File: src/rtl/uart_tx_fifo.sv
// uart_tx_fifo: DEPTH-byte FIFO feeding a UART 8N1 line driver (8E1 when UART_TX_PARITY_EN is defined).
// Latency: byte pushed at edge k is popped at edge k+1; its start bit appears on o_tx after edge k+2.
// Backpressure: o_ready is registered low while full; a push then is dropped and latches o_overflow.
module uart_tx_fifo #(
  parameter int CLK_FREQ = 100000000,
  parameter int BAUD     = 9600,
  parameter int DEPTH    = 16
) (
  input  logic                     clk,
  input  logic                     rst_n,
  input  logic [7:0]               i_data,
  input  logic                     i_valid,
  output logic                     o_ready,
  output logic                     o_tx,
  output logic                     o_idle,
  output logic [$clog2(DEPTH):0]   o_count,
  output logic                     o_overflow
);

  localparam int CLKS_PER_BIT = CLK_FREQ / BAUD;
  localparam int AW = $clog2(DEPTH);
  localparam int CW = AW + 1;
  localparam int BW = (CLKS_PER_BIT > 1) ? $clog2(CLKS_PER_BIT) : 1;
  localparam logic [BW-1:0] BAUD_LAST = BW'(CLKS_PER_BIT - 1);
  localparam logic [CW-1:0] FULL_CNT  = CW'(DEPTH);

  localparam logic [2:0] S_IDLE   = 3'd0;
  localparam logic [2:0] S_START  = 3'd1;
  localparam logic [2:0] S_DATA   = 3'd2;
  localparam logic [2:0] S_STOP   = 3'd3;
`ifdef UART_TX_PARITY_EN
  localparam logic [2:0] S_PARITY = 3'd4;
`endif

  logic [7:0]    mem [DEPTH];
  logic [AW-1:0] wr_ptr;
  logic [AW-1:0] rd_ptr;
  logic [CW-1:0] count_q;
  logic [CW-1:0] count_d;
  logic          ready_q;
  logic          ovf_q;

  logic [2:0]    state_q;
  logic [2:0]    state_d;
  logic [BW-1:0] baud_cnt;
  logic [2:0]    bit_idx;
  logic [7:0]    shift_q;
  logic          tx_q;
  logic          tx_d;
`ifdef UART_TX_PARITY_EN
  logic          parity_q;
`endif

  logic push;
  logic pop;
  logic bit_done;

  assign push     = i_valid & ready_q;
  assign pop      = (state_q == S_IDLE) && (count_q != '0);
  assign bit_done = (baud_cnt == BAUD_LAST);

  always_comb begin
    count_d = count_q;
    case ({push, pop})
      2'b10:   count_d = count_q + CW'(1);
      2'b01:   count_d = count_q - CW'(1);
      default: count_d = count_q;
    endcase
  end

  // Storage carries no reset: emptiness is defined by the pointers and count alone.
  always_ff @(posedge clk) begin
    if (push) begin
      mem[wr_ptr] <= i_data;
    end
  end

  always_ff @(posedge clk or negedge rst_n) begin
    if (!rst_n) begin
      wr_ptr  <= '0;
      rd_ptr  <= '0;
      count_q <= '0;
      ready_q <= 1'b1;
      ovf_q   <= 1'b0;
    end else begin
      if (push) begin
        wr_ptr <= wr_ptr + AW'(1);
      end
      if (pop) begin
        rd_ptr <= rd_ptr + AW'(1);
      end
      count_q <= count_d;
      ready_q <= (count_d != FULL_CNT);
      if (i_valid && !ready_q) begin
        ovf_q <= 1'b1;
      end
    end
  end

  always_comb begin
    state_d = state_q;
    case (state_q)
      S_IDLE: begin
        if (pop) begin
          state_d = S_START;
        end
      end
      S_START: begin
        if (bit_done) begin
          state_d = S_DATA;
        end
      end
      S_DATA: begin
        if (bit_done && (bit_idx == 3'd7)) begin
`ifdef UART_TX_PARITY_EN
          state_d = S_PARITY;
`else
          state_d = S_STOP;
`endif
        end
      end
`ifdef UART_TX_PARITY_EN
      S_PARITY: begin
        if (bit_done) begin
          state_d = S_STOP;
        end
      end
`endif
      S_STOP: begin
        if (bit_done) begin
          state_d = S_IDLE;
        end
      end
      default: state_d = S_IDLE;
    endcase
  end

  // Line level for the current state; registered below so o_tx trails the FSM by one cycle.
  always_comb begin
    tx_d = 1'b1;
    case (state_q)
      S_START:  tx_d = 1'b0;
      S_DATA:   tx_d = shift_q[0];
`ifdef UART_TX_PARITY_EN
      S_PARITY: tx_d = parity_q;
`endif
      default:  tx_d = 1'b1;
    endcase
  end

  always_ff @(posedge clk or negedge rst_n) begin
    if (!rst_n) begin
      state_q  <= S_IDLE;
      baud_cnt <= '0;
      bit_idx  <= '0;
      shift_q  <= '0;
      tx_q     <= 1'b1;
`ifdef UART_TX_PARITY_EN
      parity_q <= 1'b0;
`endif
    end else begin
      state_q <= state_d;
      tx_q    <= tx_d;

      if (state_q == S_IDLE || bit_done) begin
        baud_cnt <= '0;
      end else begin
        baud_cnt <= baud_cnt + BW'(1);
      end

      if (pop) begin
        shift_q  <= mem[rd_ptr];
        bit_idx  <= '0;
`ifdef UART_TX_PARITY_EN
        parity_q <= ^mem[rd_ptr];
`endif
      end else if (state_q == S_START && bit_done) begin
        bit_idx <= '0;
      end else if (state_q == S_DATA && bit_done) begin
        shift_q <= {1'b0, shift_q[7:1]};
        bit_idx <= bit_idx + 3'd1;
      end
    end
  end

  assign o_tx       = tx_q;
  assign o_ready    = ready_q;
  assign o_count    = count_q;
  assign o_overflow = ovf_q;
  assign o_idle     = (count_q == '0) && (state_q == S_IDLE);

endmodule

File: config.mk
export PLATFORM = asap7
export DESIGN_NAME = uart_tx_fifo
export DESIGN_NICKNAME = d
export VERILOG_FILES = /design/src/rtl/uart_tx_fifo.sv
export SDC_FILE = /design/constraint.sdc
export NUM_CORES = 1
export LEC_CHECK = 0
export ABC_CLOCK_PERIOD_IN_PS = 531
export BUFFER_PORTS_ARGS = -buffer_cell BUFx2_ASAP7_75t_R
export CAP_MARGIN = 20
export CORE_UTILIZATION = 30
export CORNER = TC
export DETAILED_ROUTE_END_ITERATION = 6
export PLACE_DENSITY = 0.56
export SLEW_MARGIN = 10
export SYNTH_ARGS = -nofsm -noshare
export SYNTH_HDL_FRONTEND = slang
export SYNTH_SLANG_ARGS = --single-unit
File: constraint.sdc
# times in ps, capacitances in fF
create_clock -name clk -period 531 [get_ports clk]
set_clock_uncertainty 10 [all_clocks]
set_input_delay 26.55 -clock clk [delete_from_list [all_inputs] [get_ports clk]]
set_output_delay 26.55 -clock clk [all_outputs]
set_load 0.5 [all_outputs]
* Word-level counts from Yosys, hierarchy flattened
Memories as Yosys holds them, arrays and structs flattened.
Cells that the tools add are included.
W data, S select, Z words.
** Storage, ports and cells
- Register bits after elaboration :: 44
- Memory bits (writable) :: 128
- Input bits :: 11
- Output and inout port bits :: 9
- Word-level logic and storage cells :: 62
- Memories kept :: 1
** Operators by class
- $add $sub $neg :: 6
- Eq/ne operators :: 13
- Mux-type cells :: 16
- Bitwise gates (word level) :: 1
- Reductions and logical operators :: 15
** Memories
- mem :: words 16, width 8, read ports 1, clocked after Yosys merged registers in 0, wr ports 1, line 35 : logic [7:0] mem [DEPTH];
** Operators with widths (count)
- $mux W8 :: 3
- $mux W3 :: 7
- $add A14 B1 Y14 const B :: 1
- $eq A14 B14 Y1 const B :: 1
- $mux W14 :: 1
- $pmux W3 S4 :: 1
- $ne A2 B2 Y1 const B :: 5
- $pmux W5 S2 :: 1
- $add A4 B1 Y4 const B :: 2
- $eq A3 B2 Y1 const B :: 2
- $logic_and A1 B1 Y1 :: 6
- $add A5 B1 Y5 const B :: 1
- $logic_not A5 Y1 :: 1
- $ne A5 B5 Y1 const B :: 1
- $reduce_bool A5 Y1 :: 1
- $sub A5 B1 Y5 const B :: 1
- $reduce_and A4 Y1 :: 1
- $add A3 B1 Y3 const B :: 1
- $eq A3 B1 Y1 const B :: 1
- $eq A3 B3 Y1 const B :: 1
- $logic_not A3 Y1 :: 1
- $reduce_bool A3 Y1 :: 1
- $eq A2 B1 Y1 const B :: 1
- $eq A2 B2 Y1 const B :: 1
- 7 further kinds :: 8

* Logic depth before layout (Yosys ltp)
Gate-level depths: netlist of run 1.
- Depth in word-level cells :: 5
- Gate-level depth with buffers :: 10
- Depth with buffers taken out :: 10

* Worst setup path after synthesis of run 1
No wires, ideal clock.
- Kind :: register to register
- Start :: register count_q[3] (netlist: o_count[3])
- End :: register ready_q (netlist: o_ready)
- Arrival :: 348.1 ps
- Data required time :: 499.7 ps
- Path slack :: 151.6 ps
- Cell stages (with the launch flop) :: 11
- Cells stage by stage :: DFFASRHQNx1 > AND5x1 > AOI211x1 > FAx1 > INVx1 > FAx1 > INVx1 > AND3x1 > AO22x1 > XNOR2x2 > AO221x1
** Between the ends
- Longest elaborated chain between the ends :: 5
** RTL lines
- start, declared :: line 38 : logic [CW-1:0] count_q;
- start signal, assigned :: line 92 : count_q <= count_d;
- parallel branches: the longest is 3 deep, another holds $sub A5 B1 Y5
- $pmux W5 S2 (*) :: line 64 : case ({push, pop})
- named net count_d[3] :: line 39 : logic [CW-1:0] count_d;
- $ne A5 B5 Y1 (*) :: line 93 : ready_q <= (count_d != FULL_CNT);
- end signal, assigned :: line 93
- end, declared :: line 40 : logic ready_q;
Mark *: on every way through the listed nets, which the timed path passes.
A chain may end at the register's enable or synchronous reset.

* Final worst setup path of run 1
- Start :: register state_q[1]
- End :: register ready_q (netlist: o_ready)
** Between the ends
- Longest elaborated chain between the ends :: 5
** RTL lines
- start, declared :: line 43 : logic [2:0] state_q;
- start signal, assigned :: line 162 : state_q <= state_d;
- $logic_not A3 Y1 (*) :: line 59 : assign pop = (state_q == S_IDLE) && (count_q != '0);
- $logic_and A1 B1 Y1 (*) :: line 59
- $eq A2 B1 Y1 or $eq A2 B2 Y1 (tied branches) :: line 64
- $pmux W5 S2 (*) :: line 64
- named net count_d[3] :: line 39
- $ne A5 B5 Y1 (*) :: line 93
Mark *: on every way through the listed nets, which the timed path passes. The rest lies on a longest branch.

==> run_results.csv, run 1 <==
group,metric,value,unit
floorplanning,start_util,30.6,%
pwr,swShare,29.1,%
timing,setup_violations,0,
global_route,grt_pass1_vias,6991,
global_route,overflow,0,
worst_setup_path,crit_type,"reg -> reg",
clock_tree,worstSkewPairLatency,86,ps
layout,area_growth,9.03,%
pwr,p_clk_share,22.6,%
pwr,vdd_drop_max,3470,uV
timing,maxSlewViolCount,0,
route,viasPerCell,6.99,
clock_tree,cts_hold_buf,28,
layout,final_common_cell,"NAND2x1",
clock_tree,numCtsBuffers,17,
floorplanning,die_h,22.0,um
pwr,p_comb_share,29.5,%
timing,period_needed,438,ps
clock_tree,cts.clk_slew.worst_paths,17,ps
clock_tree,cts_buffer_depth,2,
worst_setup_path,worstPathBufferInverterCount,2,
timing,rsz0062_at_grt,"no",
route,drcViolationCount,0,
run,drv_cap,0,
pwr,p_sw,452,uW
layout,finalInstanceArea,131,um2
layout,nets,982,
pwr,seq_power_share,47.9,%
worst_setup_path,critPathMaxStageDelay,100,ps
layout,multi_input_area,57.2,um2
clock_tree,cts_setup_buffers,0,
route,firstDrtPassIters,4,
worst_setup_path,cp-start-kind,"flop",
floorplanning,num_io_pins,20,
route,wl_m3,1090,um
global_route,grt_usage,5.81,%
clock_tree,cts_tree,"done",
route,wl_m4,124,um
clock_tree,cts-root-buf,"BUFx4",
layout,final.fill_count,1837,
global_route,grt_max_degree,42,
placed_design,gp_congestion,0.562,
worst_setup_path,critPathArrivalTime,493,ps
pwr,p_leak,0.109,uW
global_route,grt_pass1_wl,3590,um
timing,fin_crit_sh,82.6,%
clock_tree,cts_resized,0,
placed_design,io_buffers,19,
hold_path,hold_path.class,"in -> reg",
placed_design,place_hpwl,1460,um
clock_tree,cts.sinks,171,
yosys,ys_warn_count,1,
clock_tree,htree_num_levels,4,
floorplanning,fp.coreArea,394,um2
floorplanning,die_area,486,um2
yosys,synth-seq-area-share,44.5,%
layout,regArea,53.6,um2
route,drt_iter0_markers,182,
worst_setup_path,path_max_fanout,13,
timing,fmax,2.28,GHz
yosys,syn_area,120,um2
floorplanning,dieWidth,22.0,um
worst_setup_path,crit_chain,"NAND2x1 -> AOI211x1 -> FAx1 -> INVx1 -> FAx1 -> INVx1 -> AND3x1 -> AO22x1 -> XNOR2x2 -> AO221x1",
run_status,status,"completed",
route,finalWirelength,2310,um
worst_setup_path,cp_top_family,"flip-flops",
pwr,p_per_area,11800,mW/mm2
timing,final.setup.tns,0,ps
route,wl_m2,1070,um
route,ant_nets,0,
timing,fin_hold_ws,3.69,ps
layout,layout_common_cells,"170 x NAND2x1, 128 x DFFHQNx1, 99 x INVx1",
worst_setup_path,worstPathRequired,585,ps
layout,insertedDiodeCount,0,
worst_setup_path,crit_path_end_kind,"flop",
yosys,syn_inst,924,
pwr,internal_power,1100,uW
yosys,synth_area_per_cell,0.130,um2
route,num_vias,7867,
placed_design,place_area,123,um2
route,wl_per_cell,2.05,um
timing,tightest_slew,232,ps
worst_setup_path,cp_slowest_cell,"DFFASRHQNx1",
timing,hold_viol_final,0,
floorplanning,std_cell_rows,73,
yosys,synth-seq-cells,171,
timing,maxSlewHeadroom,27.5,%
yosys,synth_cell_types,38,
layout,drive_above_1_share,29.1,%
power by group through the flow:
stage	sequential (uW)	combinational, uW	clock, uW
floorplan	744	424	0
global placement	759	449	0
detailed placement	758	451	0
CTS	746	459	355
global route	755	483	367
finish	745	458	352
worst reg2reg max path, stage by stage, from the launching register on:
cell and delay, ps:
DFFASRHQNx1 100, NAND2x1 56, AOI211x1 40, FAx1 49, INVx1 23, FAx1 30, INVx1 14, AND3x1 18
AO22x1 27, XNOR2x2 30, AO221x1 21
cell type report:
class	count	area share, %
tap	146	3.24
clock inverter	5	0.544
tie	43	1.43
clock buffer	25	3.85
inverter	100	3.34
sequential	171	40.8
multi-input combinational	582	43.5
timing repair buffer	54	3.24
metal layers:
layer | up-vias | share of wire (%) | GRT usage (%)
M1 | 3105 | - | -
M2 | 4470 | 46 | 14.5
M4 | 27 | 5.4 | 1.40
M3 | 265 | 47 | 11.3
M5 | 0 | 1.2 | 1.08
M6 | 0 | 0 | 0
M7 | - | 0 | 0
logic make-up after synthesis:
group | synth area share (%)
AO/OA/AOI/OAI | 20.5
XOR/XNOR | 2.00
other | 0.0363
AND/OR/NAND/NOR | 24.6
flip-flops | 44.5
buffers and inverters | 8.00
adder cells (fa/ha/maj) | 0.339
registers in the layout, summed over array words and instances (netlist names):
name / cells
baud_cnt: 14
o_tx: 1
bit_idx: 3
state_q: 2
wr_ptr: 4
o_overflow: 1
rd_ptr: 4
o_count: 5
mem: 128
shift_q: 8
o_ready: 1
cells in the mapped netlist:
master / number / area share (%)
BUFx2: 64 / 3.9
XNOR2x2: 10 / 1.3
AND3x2: 2 / 0.17
OA211x2: 65 / 6.3
OAI21x1: 8 / 0.77
OA22x2: 1 / 0.12
TIEHIx1: 1 / 0.036
FAx1: 2 / 0.34
AND5x1: 1 / 0.097
AO21x1: 55 / 4.0
AND2x2: 6 / 0.44
OA21x2: 91 / 7.7
OR3x1: 52 / 3.8
DFFASRHQNx1: 43 / 14
BUFx3: 5 / 0.36
OR2x6: 1 / 0.15
INVx2: 1 / 0.048
AND4x1: 2 / 0.17
AOI21x1: 1 / 0.097
AO221x1: 1 / 0.12
BUFx6f: 1 / 0.12
XOR2x2: 5 / 0.67
AO31x2: 1 / 0.19
NAND2x1: 170 / 12
OR4x1: 7 / 0.59
INVx1: 99 / 3.6
OR2x4: 1 / 0.097
OR5x2: 1 / 0.11
OR2x2: 8 / 0.58
NOR2x1: 48 / 3.5
AO33x2: 7 / 0.85
AOI211x1: 1 / 0.15
AND3x1: 25 / 1.8
OR5x1: 7 / 0.68
AO22x1: 1 / 0.11
OAI22x1: 1 / 0.12
OR4x2: 1 / 0.097
DFFHQNx1: 128 / 31
worst paths after layout:
path / slack, ps / to / startpoint / cells past startpoint
max: 93 / o_ready / state_q[1] / 10
min: 4 / mem[10][0] / i_data[0] / 4
max reg2reg: 93 / o_ready / state_q[1] / 10
min reg2reg: 55 / mem[3][6] / mem[3][6] / 2
max in group asynchronous: 406 / wr_ptr[0] / rst_n / 7
min in group asynchronous: 16 / o_tx / rst_n / 7
through the flow:
step | power (uW) | setup slack [ps] | instances | util (%)
4_1_cts | 1560 | 93.4 | 1125 | 33.3
6_report | 1550 | 92.6 | 1126 | 33.4
2_1_floorplan | 1170 | 152 | 966 | -
3_3_place_gp | 1210 | 109 | 1067 | 31.4
3_5_place_dp | 1210 | 97.5 | 1067 | 31.4
5_1_grt | 1610 | 77.7 | 1126 | 33.4
Note: power is estimated with default switching activity, not from simulation.
==> run 2: changes to the inputs <==
ABC_CLOCK_PERIOD_IN_PS = 380   (was 531)
PLACE_DENSITY = 0.57   (was 0.56)
clock period = 380 ps   (was 531 ps; I/O delays follow)
==> run_results.csv, run 2 (synthesized netlist as in run 1, its figures left out) <==
group,metric,value,unit
global_route,grt_pass1_vias,7198,
timing,final.setup.tns,0,ps
route,viasPerCell,6.90,
global_route,overflow,0,
worst_setup_path,critPathMaxStageDelay,86,ps
layout,reg.largest.list,"mem: 128 flops, baud_cnt: 14 flops, shift_q: 8 flops",
route,drcViolationCount,0,
worst_setup_path,critPathArrivalTime,414,ps
timing,fmax,2.79,GHz
clock_tree,cts_resized,0,
layout,regArea,53.6,um2
floorplanning,start_util,30.6,%
clock_tree,htree_num_levels,4,
global_route,grt_usage,5.90,%
worst_setup_path,cp_slowest_cell,"OR5x2",
worst_setup_path,crit_type,"reg -> reg",
run_status,status,"completed",
layout,layout.cells.non_filler,1156,
run,drv_cap,0,
pwr,p_sw,632,uW
route,ant_nets,0,
timing,maxSlewHeadroom,38.4,%
worst_setup_path,path_max_fanout,14,
floorplanning,num_io_pins,20,
worst_setup_path,crit_chain,"OR4x2 -> OR2x6 -> OR5x2 -> XOR2x2 -> AND2x2",
layout,drive_above_1_share,31.2,%
pwr,p_comb_share,30.4,%
worst_setup_path,worstPathRequired,435,ps
worst_setup_path,rr_startpoint,"baud_cnt[1]",
placed_design,io_buffers,19,
clock_tree,cts_buffer_depth,2,
layout,insertedDiodeCount,0,
worst_setup_path,worst_r2r_endpoint,"bit_idx[0]",
placed_design,place_hpwl,1500,um
hold_path,min_to,"mem[8][3]",
pwr,seq_power_share,46.9,%
layout,largest-register,"mem",
hold_path,min-delay-start,"i_data[3]",
pwr,swShare,28.7,%
pwr,total_power,2200,uW
clock_tree,numCtsBuffers,17,
placed_design,gp_congestion,0.536,
floorplanning,fp.coreArea,394,um2
layout,multi_input_area,57.2,um2
timing,period_needed,359,ps
clock_tree,cts_hold_buf,30,
clock_tree,cts.clk_slew.worst_paths,18,ps
placed_design,place_area,126,um2
clock_tree,cts-root-buf,"BUFx4",
layout,final_common_cell,"NAND2x1",
clock_tree,cts_setup_buffers,0,
layout,nets,1010,
layout,final.fill_count,1808,
placed_design,place_worst_setup_slack,29.5,ps
layout,area_growth,11.1,%
floorplanning,dieWidth,22.0,um
worst_setup_path,cp_top_family,"simple AND/OR/NAND/NOR gates",
worst_setup_path,crit_path_end_kind,"flop",
worst_setup_path,r2r_cells,5,
route,num_vias,7971,
clock_tree,cts_tree,"done",
hold_path,hold_path.class,"in -> reg",
route,firstDrtPassIters,4,
clock_tree,worstSkewPairLatency,85,ps
route,finalWirelength,2320,um
timing,timing.final.ws_setup,21.4,ps
layout,finalInstanceArea,134,um2
timing,rsz0062_at_grt,"no",
floorplanning,std_cell_rows,73,
global_route,grt_pass1_wl,3660,um
worst_setup_path,cp-start-kind,"flop",
global_route,grt_max_degree,42,
pwr,p_leak,0.114,uW
route,drt_iter0_markers,205,
timing,fin_crit_sh,94.4,%
timing,hold_viol_final,0,
clock_tree,cts.sinks,171,
route,wl_per_cell,2.01,um
floorplanning,die_area,486,um2
pwr,internal_power,1570,uW
layout,largest_register_ffs,128,
floorplanning,die_h,22.0,um
pwr,p_clk_share,22.7,%
timing,setup_violations,0,
worst_setup_path,worst-r2r-setup-slack,21,ps
worst_setup_path,worstPathBufferInverterCount,0,
pwr,p_per_area,16400,mW/mm2
timing,maxSlewViolCount,0,
pwr,vdd_drop_max,5350,uV
placed_design,dp_cells,1094,
layout,layout_common_cells,"170 x NAND2x1, 128 x DFFHQNx1, 99 x INVx1",
timing,tightest_slew,197,ps
hold_path,hold_depth,4,
## run 2: cell types whose count changed in the layout (fill, tap and decap cells not counted), sizes merged
cell     previous run  this run
INV               104       106
BUF                79       108
CKINVDC             1         0
## run 2: worst reg2reg max path: cells and delay by family, from the launching register on
family           cells  stage delay, ps
XOR/XNOR             1              49
AND/OR/NAND/NOR      4             206
flip-flops           1              75
## run 2: stage by stage
stage | hold slack [ps] | utilization, %
floorplan | -17.7 | -
global placement | 49.8 | 32.0
detailed placement | 50.0 | 32.0
CTS | 1.71 | 34.0
global route | 0.231 | 34.0
finish | 3.51 | 34.0
## run 2: per-layer routing
layer | GRT usage, % | share of wire [%] | wire length, um | up-vias
M1 | - | - | - | 3163
M2 | 14.8 | 46 | 1060 | 4496
M3 | 11.5 | 47 | 1100 | 278
M4 | 1.33 | 5.7 | 132 | 34
M5 | 1.08 | 1.1 | 26 | 0
M6 | 0 | 0 | 0 | 0
M7 | 0 | 0 | 0 | -
## run 2: how the worst max path moves through the flow
stage / start / endpoint / slack [ps] / cells past startpoint
after floorplan: o_count[3] / o_ready / 0.6 / 10
after global placement: o_count[4] / o_ready / 32 / 10
after detailed placement: baud_cnt[1] / bit_idx[0] / 30 / 5
after CTS: baud_cnt[1] / bit_idx[0] / 23 / 5
after global routing: baud_cnt[1] / bit_idx[0] / 14 / 5
final: baud_cnt[1] / bit_idx[0] / 21 / 5
## run 2: power by group through the flow
stage	registers, uW	clock network, uW	logic (uW)
after detailed placement	1050	0	657
final	1030	499	670
after global placement	1050	0	655
after floorplan	1040	0	592
after global routing	1040	521	708
after CTS	1030	505	672
## run 2: final cells by class
cell class | instances | area share [%]
Timing Repair Buffer | 82 | 5.04
Clock inverter | 6 | 0.360
Tap cell | 146 | 3.18
Clock buffer | 26 | 3.94
Sequential cell | 171 | 40.1
Tie cell | 43 | 1.41
Inverter | 100 | 3.28
Multi-Input combinational cell | 582 | 42.7
